**src/rtl/cpu_io_port.sv**
```systemverilog
// cpu_io_port: I/O adapter placed beside the single-cycle core.
//   Output side: core words pushed on OutWe go into a first-word-fall-through
//   FIFO that drains to an external sink over OutValid/OutReady.
//   Input side: a one-entry holding register takes words from an external
//   source over InValid/InReady and holds them on CPUIn until InAck.
// Optional feature (macro CPU_IO_DEDUP_EN): drop pushes whose CPUOut equals
//   the last word actually pushed since reset. Undefined by default.
module cpu_io_port #(
    parameter int WIDTH = 32,
    parameter int DEPTH = 4
) (
    input  logic             CLK,
    input  logic             Reset,
    input  logic [WIDTH-1:0] CPUOut,
    input  logic             OutWe,
    output logic [WIDTH-1:0] OutData,
    output logic             OutValid,
    input  logic             OutReady,
    output logic             OutFull,
    output logic             Overflow,
    input  logic [WIDTH-1:0] InData,
    input  logic             InValid,
    output logic             InReady,
    output logic [WIDTH-1:0] CPUIn,
    input  logic             InAck
);

    localparam int AW    = $clog2(DEPTH);
    localparam int CNT_W = AW + 1;
    localparam logic [CNT_W-1:0] FULL_CNT = CNT_W'(DEPTH);

    logic [WIDTH-1:0] mem [DEPTH];
    logic [AW-1:0]    rd_ptr;
    logic [AW-1:0]    wr_ptr;
    logic [CNT_W-1:0] count;
    logic             overflow_q;
    logic             in_full;
    logic [WIDTH-1:0] cpu_in_q;

    logic             fifo_valid;
    logic             fifo_full;
    logic             pop;
    logic             push;
    logic             drop;
    logic             dup;

    assign fifo_valid = (count != '0);
    assign fifo_full  = (count == FULL_CNT);
    assign pop        = fifo_valid & OutReady;

`ifdef CPU_IO_DEDUP_EN
    logic [WIDTH-1:0] last_word;
    logic             last_valid;

    assign dup = last_valid & (CPUOut == last_word);

    // Remember the last word that actually entered the FIFO
    always_ff @(posedge CLK or negedge Reset) begin
        if (!Reset) begin
            last_word  <= '0;
            last_valid <= 1'b0;
        end else if (push) begin
            last_word  <= CPUOut;
            last_valid <= 1'b1;
        end
    end
`else
    assign dup = 1'b0;
`endif

    // A full FIFO still accepts a push when the head leaves in the same cycle
    assign push = OutWe & ~dup & (~fifo_full | pop);
    assign drop = OutWe & ~dup & fifo_full & ~pop;

    // Storage array; contents need no reset because OutData is masked when empty
    always_ff @(posedge CLK) begin
        if (push) begin
            mem[wr_ptr] <= CPUOut;
        end
    end

    // Pointer, occupancy and sticky overflow tracking
    always_ff @(posedge CLK or negedge Reset) begin
        if (!Reset) begin
            rd_ptr     <= '0;
            wr_ptr     <= '0;
            count      <= '0;
            overflow_q <= 1'b0;
        end else begin
            if (pop) begin
                rd_ptr <= rd_ptr + 1'b1;
            end
            if (push) begin
                wr_ptr <= wr_ptr + 1'b1;
            end
            case ({push, pop})
                2'b10:   count <= count + 1'b1;
                2'b01:   count <= count - 1'b1;
                default: count <= count;
            endcase
            if (drop) begin
                overflow_q <= 1'b1;
            end
        end
    end

    // Input holding register; an ack while full blocks a same-cycle offer
    // because InReady is low, so the two branches never collide
    always_ff @(posedge CLK or negedge Reset) begin
        if (!Reset) begin
            in_full  <= 1'b0;
            cpu_in_q <= '0;
        end else if (InValid && !in_full) begin
            in_full  <= 1'b1;
            cpu_in_q <= InData;
        end else if (InAck && in_full) begin
            in_full  <= 1'b0;
        end
    end

    assign OutValid = fifo_valid;
    assign OutFull  = fifo_full;
    assign OutData  = fifo_valid ? mem[rd_ptr] : '0;
    assign Overflow = overflow_q;
    assign InReady  = ~in_full;
    assign CPUIn    = cpu_in_q;

endmodule
```
**config.mk**
```make
export PLATFORM = asap7
export DESIGN_NAME = cpu_io_port
export DESIGN_NICKNAME = d
export VERILOG_FILES = /design/src/rtl/cpu_io_port.sv
export SDC_FILE = /design/constraint.sdc
export NUM_CORES = 1
export LEC_CHECK = 0
export ABC_CLOCK_PERIOD_IN_PS = 269
export BUFFER_PORTS_ARGS = -buffer_cell BUFx2_ASAP7_75t_R
export CAP_MARGIN = 10
export CORE_UTILIZATION = 50
export CORNER = BC
export DETAILED_ROUTE_END_ITERATION = 16
export PLACE_DENSITY = 0.84
export SETUP_SLACK_MARGIN = 5.0
export SYNTH_ARGS = -nofsm -noshare
export SYNTH_HDL_FRONTEND = slang
export SYNTH_SLANG_ARGS = --single-unit
```
**constraint.sdc**
```tcl
# times in ps, capacitances in fF
create_clock -name CLK -period 269 [get_ports CLK]
set_input_delay 13.45 -clock CLK [delete_from_list [all_inputs] [get_ports CLK]]
set_output_delay 13.45 -clock CLK [all_outputs]
set_load 5 [all_outputs]
```
==> results of run 1 <==
-- synthesized netlist by cell type --
library cell  count
AO21x2           30
NAND2x1          65
BUFx4f            3
XNOR2x1           1
OA21x2           69
OR2x2             1
INVx2             2
INVx1           105
AND2x2            2
OR4x1             1
AND4x1            1
OA211x2          65
DFFASRHQNx1      41
AND3x1           40
NAND2x2           1
DFFHQNx1        128
TIEHIx1           1
XNOR2x2           3
AND2x4            2
BUFx6f            2
AO32x1            1
NOR2x2            1
BUFx2            47
OR5x1             1
OR3x1            36
AO21x1          101
NOR2x1           35
AOI21x1          65
BUFx3            17
AND4x2            1
BUFx12f           4
-- cells by family (layout without fill, tap and decap cells) --
kind of cell	count (synthesis)	after routing	share of synthesized area [%]
AO/OA/AOI/OAI	331	331	29.6
AND/OR/NAND/NOR	187	187	14.4
buffers and inverters	180	563	9.77
flip-flops	169	169	45.7
XOR/XNOR	4	4	0.567
other	1	41	0.0378
-- sequential cells by signal, summed over array words and instances (netlist names) --
name / cells
CPUIn: 32
Overflow: 1
count: 3
in_full: 1
mem: 128
rd_ptr: 2
wr_ptr: 2
-- cells in the final DEF (no fill, tap or decap), types with 3 or more instances in the layout --
| cell | netlist | layout |
|---|---|---|
| INVx1 | 105 | 103 |
| AO21x2 | 30 | 30 |
| BUFx10 | 0 | 17 |
| TIEHIx1 | 1 | 41 |
| DFFASRHQNx1 | 41 | 41 |
| AND3x1 | 40 | 40 |
| DFFHQNx1 | 128 | 128 |
| BUFx6f | 2 | 8 |
| OR3x1 | 36 | 36 |
| BUFx24 | 0 | 4 |
| INVx2 | 2 | 4 |
| OA21x2 | 69 | 69 |
| BUFx3 | 17 | 8 |
| XNOR2x2 | 3 | 3 |
| OA211x2 | 65 | 65 |
| BUFx2 | 47 | 408 |
| AO21x1 | 101 | 101 |
| NOR2x1 | 35 | 35 |
| AOI21x1 | 65 | 65 |
| NAND2x1 | 65 | 65 |
-- worst register-to-register path: stages, from the launching register on --
cell and delay (ps):
DFFASRHQNx1 55, INVx1 21, OR4x2 43, BUFx6f 26, AOI21x1 80, AO21x1 16, BUFx2 13
-- power breakdown --
group          internal [µW]  total (µW)  switching, µW  leakage, µW
Combinational           1430        2850           1420       0.0541
Clock                    631        1030            396      0.00617
Sequential              1680        1960            282       0.0243
-- metrics by stage --
| stage | hold WS [ps] | worst slack, ps | util, % |
|---|---|---|---|
| floorplan | -3.45 | 84.8 | - |
| global placement | 28.2 | 45.2 | 55.0 |
| detailed placement | 28.3 | 42.6 | 55.0 |
| CTS | -25.4 | 6.72 | 65.3 |
| global route | 0.00422 | 6.47 | 66.6 |
| finish | 0.886 | 7.50 | 66.6 |
-- repair_timing --
item                       CTS  global route
gates cloned                 0             0
setup endpoints to repair   32            32
gates resized for setup      3             6
hold endpoints to repair   210            82
hold buffers               228            42
pin swaps                    0             0
-- routing by layer --
metal / routed length (µm) / part of all wire, %
M2: 949 / 34
M3: 1460 / 52
M4: 301 / 11
M5: 90 / 3.2
M6: 0 / 0
M7: 0 / 0
-- area by class of cell --
type                    instances  share of cell area (%)
multi-input cells             522                    33.7
repair buffers                424                    20.8
inverters                     107                    3.12
flip-flops and latches        169                    34.6
tie cells                      41                    1.17
well taps                     112                    2.14
clock buffers                  25                    3.78
clock inverters                 7                   0.734
-- final timing paths --
kind | start | endpoint | slack, ps | cells after the start
worst min-delay path | OutReady | rd_ptr[0] | 0.9 | 4
max in group asynchronous | Reset | CPUIn[18] | 227 | 4
worst max-delay path | count[0] | mem[2][14] | 8 | 6
worst min register to register | mem[0][19] | mem[0][19] | 45 | 2
min in group asynchronous | Reset | CPUIn[7] | 9 | 4
worst max register to register | count[0] | mem[2][14] | 8 | 6
==> impl_metrics.csv, run 1 <==
group,metric,value,unit
placement,placed_area,126,µm²
critical_path,end_kind,"flip-flop",
power_and_ir_drop,finalPower,5840,µW
floorplanning,die_h,17.2,µm
critical_path,start_kind,"flip-flop",
clock_tree,cts_tree,"done",
synth,synth_top_area_share,32.2,%
route,vias_per_cell,6.91,
route,drc,0,
route,postRouteAntennaNets,0,
synth,synth.cell_area,116,µm²
grt,grt_max_degree,68,
floorplanning,rows,56,
power_and_ir_drop,power_density,38200,nW/µm²
synth,yosysSeqAreaShare,45.7,%
power_and_ir_drop,p_leak,0.0845,µW
timing,hold_violations,0,
clock_tree,cts-buffers-inserted,17,
critical_path,crit_family,"buffers and inverters",
timing,max_slew_margin,39.4,%
synth,synth_area_leaders,"DFFHQNx1 32%, DFFASRHQNx1 13%, AO21x1 7.6%, AOI21x1 6.5%, OA211x2 6.5%",
route,drtIter0Drc,203,
critical_path,cp_slowest_cell,"DFFASRHQNx1",
job,max_cap_violations,0,
floorplanning,die_area,296,µm²
grt,overflow,0,
critical_path,critPathKind,"flip-flop to flip-flop",
layout,multi_input_area,51.6,µm²
timing,fin_setup_tns,0,ps
route,avgRoutedWirePerCell,1.99,µm
synth,synth_area_per_cell,0.133,µm²
clock_tree,cts_max_path_buffers,2,
placement,dp.cells,1105,
timing,fmax,3820,MHz
timing,fin_crit,261,ps
layout,n_antenna_cell,0,
layout,syn2layout_area_growth,32.1,%
synth,yosys_register_bits,169,
clock_tree,clk_latency,64,ps
critical_path,crit_fanout,67,
placement,dp_hpwl,1.49,mm
clock_tree,cts_setup_buffers,0,
hold_path,min-delay-path-class,"primary input to flip-flop",
critical_path,crit_buf_inv,3,
layout,drive_above_1_share,49.1,%
layout,fin_area,153,µm²
route,num_vias,9719,
critical_path,cp_cell_sequence,"INVx1 -> OR4x2 -> BUFx6f -> AOI21x1 -> AO21x1 -> BUFx2",
grt,grt_pass1_wl,4.24,mm
timing,skew,5.25,ps
critical_path,required,323,ps
route,wirelength,2.80,mm
critical_path,cpPeakStageDelay,55,ps
route,drtPass1Iterations,4,
layout,fillers,1063,
timing,rsz0062_at_grt,"false",
grt,use_m2,24.8,%
synth,yosys_warnings,1,
synth,syn-instance-count,872,
grt,grt_use_m4,2.34,%
timing,period_share,97.2,%
clock_tree,cts_root_buf,"BUFx4",
placement,place.port_buffers,137,
floorplanning,core_area,229,µm²
grt,grt.total_usage,10.8,%
floorplanning,ios,138,
power_and_ir_drop,ir_drop,13300,µV
layout,final-seq-area,52.9,µm²
grt,m3_usage,22.7,%
timing,tightest_slew,194,ps
synth,ys_types,31,
clock_tree,cts_sinks,169,
clock_tree,cts_max_level,4,
synth,yosys.area.top_type,"DFFHQNx1",
timing,drv_slew,0,
layout,nNetsFinal,1352,
clock_tree,clk_pin_slew,14,ps
grt,first_global_vias,8914,
grt,busiest_layer,"M2",
critical_path,crit_arrival,315,ps
status,status,"complete, no violations",
placement,place_congestion,0.547,
floorplanning,die_w,17.2,µm
floorplanning,start_util,50.5,%
timing,setup_viol,0,
layout,layout.cells.non_filler,1407,
Power figures use the tool's default switching activity.
==> run 2, diff against run 1 <==
--- a/config.mk
+++ b/config.mk
@@ -12,6 +12,7 @@
 export CORNER = BC
 export DETAILED_ROUTE_END_ITERATION = 16
 export PLACE_DENSITY = 0.84
+export RECOVER_POWER = 25
 export SETUP_SLACK_MARGIN = 5.0
 export SYNTH_ARGS = -nofsm -noshare
 export SYNTH_HDL_FRONTEND = slang
==> run 2 against run 1 <==
  * Sequential power hardly changed
  * Cell area hardly changed
  * Flip-flop and latch count stayed put
  * Routed wire length stayed put
  * Register-to-register slack worse by 2 ps
  * Clock skew stayed put
  * Combinational power hardly changed
  * Critical endpoint unchanged
==> impl_metrics.csv, run 2 (synthesized netlist as in run 1, its figures left out) <==
group,metric,value,unit
status,status,"complete, no violations",
timing,fin_setup_tns,0,ps
layout,layout_commonest_cell,"BUFx2",
route,drc,0,
layout,final_cell_mix,"408 x BUFx2, 128 x DFFHQNx1, 104 x INVx1, 101 x AO21x1, 69 x OA21x2",
clock_tree,clk_latency,64,ps
clock_tree,cts_max_path_buffers,2,
critical_path,start_kind,"flip-flop",
route,drtPass1Iterations,4,
clock_tree,cts_root_buf,"BUFx4",
timing,max_slew_margin,39.4,%
layout,syn2layout_area_growth,32.0,%
floorplanning,rows,56,
timing,fin_crit,264,ps
route,vias_per_cell,6.91,
floorplanning,die_h,17.2,µm
layout,n_antenna_cell,0,
route,avgRoutedWirePerCell,1.99,µm
critical_path,crit_arrival,317,ps
clock_tree,cts_max_level,4,
clock_tree,cts_setup_buffers,0,
critical_path,critPathKind,"flip-flop to flip-flop",
critical_path,critPathLaunch,"count[1]",
clock_tree,cts-buffers-inserted,17,
clock_tree,cts_sinks,169,
critical_path,end_kind,"flip-flop",
route,postRouteAntennaNets,0,
route,wirelength,2.80,mm
layout,regMostFlops,"mem",
power_and_ir_drop,p_leak,0.0845,µW
route,drtIter0Drc,203,
grt,first_global_vias,8914,
hold_path,min-delay-path-class,"primary input to flip-flop",
hold_path,min_from,"OutReady",
clock_tree,clk_pin_slew,14,ps
floorplanning,die_area,296,µm²
floorplanning,core_area,229,µm²
grt,grt.total_usage,10.8,%
floorplanning,start_util,50.5,%
timing,rsz0062_at_grt,"false",
placement,place_congestion,0.547,
critical_path,crit-reg2reg-launch,"count[1]",
grt,grt_max_degree,68,
placement,dp_hpwl,1.49,mm
critical_path,cp_slowest_cell,"DFFASRHQNx1",
timing,hold_violations,0,
layout,drive_above_1_share,49.0,%
power_and_ir_drop,ir_drop,13300,µV
placement,place.port_buffers,137,
critical_path,cp_cell_sequence,"INVx1 -> OR4x2 -> BUFx6f -> AOI21x1 -> AO21x1 -> BUFx2",
timing,skew,5.25,ps
clock_tree,cts_tree,"done",
grt,grt_pass1_wl,4.24,mm
floorplanning,ios,138,
layout,largest_reg_flops,128,
floorplanning,die_w,17.2,µm
job,max_cap_violations,0,
timing,holdWs,0.886,ps
timing,period_share,98.0,%
timing,drv_slew,0,
route,num_vias,9719,
grt,overflow,0,
layout,nNetsFinal,1352,
critical_path,cpPeakStageDelay,53,ps
critical_path,required,323,ps
power_and_ir_drop,power_density,38200,nW/µm²
critical_path,crit_fanout,67,
timing,tightest_slew,194,ps
timing,fmax,3790,MHz
timing,setup_viol,0,
-- run 2: layout make-up --
cell class                 count  area [µm²]
fill                        1064        76.5
inverter                     107        4.75
sequential                   169        52.9
clock buffer                  25        5.77
timing repair buffer         424        31.7
multi-input combinational    522        51.6
clock inverter                 7        1.12
tie                           41        1.79
tap                          112        3.27
-- run 2: stage by stage --
| step | power, µW | setup WS, ps | instance area [µm²] | cells | utilization (%) |
|---|---|---|---|---|---|
| 6_report | 5840 | 5.42 | 153 | 1407 | 66.6 |
| 5_1_grt | 6000 | 6.47 | 153 | 1407 | 66.6 |
| 4_1_cts | 5800 | 6.72 | 150 | 1365 | 65.3 |
| 3_5_place_dp | 4590 | 42.6 | 126 | 1105 | 55.0 |
| 3_3_place_gp | 4560 | 45.2 | 126 | 1105 | 55.0 |
| 2_1_floorplan | 4160 | 84.8 | 118 | 912 | - |
-- run 2: routing by layer --
layer | GRT usage, % | wire length [µm] | vias up
M7 | 0 | 0 | -
M6 | 0 | 0 | 0
M5 | 2.84 | 90 | 0
M4 | 2.34 | 301 | 105
M3 | 22.7 | 1460 | 751
M2 | 24.8 | 949 | 5156
M1 | - | - | 3707
-- run 2: what timing repair did --
action / in CTS / in global routing
hold buffers: 228 / 42
setup endpoints to repair: 32 / 32
hold endpoints to repair: 210 / 82
gates cloned: 0 / 0
resized for setup: 3 / 6
-- run 2: final timing paths --
kind,end,slack [ps],cells after the start
setup / recovery,mem[2][14],5,6
hold / removal,rd_ptr[0],0.9,4
setup reg to reg,mem[2][14],5,6
hold reg to reg,mem[0][19],45,2
max in group asynchronous,CPUIn[18],227,4
min in group asynchronous,CPUIn[7],9,4
-- run 2: where the power goes --
part,total (µW),internal (µW),switching (µW)
clock network,1030,631,396
logic,2850,1430,1420
registers,1960,1680,281
-- run 2: worst max-delay path, delay by kind of cell, from the launching register on --
| kind | cells | cell delay (ps) |
|---|---|---|
| buf+inv | 3 | 62 |
| simple gates | 1 | 45 |
| compound gates | 2 | 36 |
| flops | 1 | 53 |
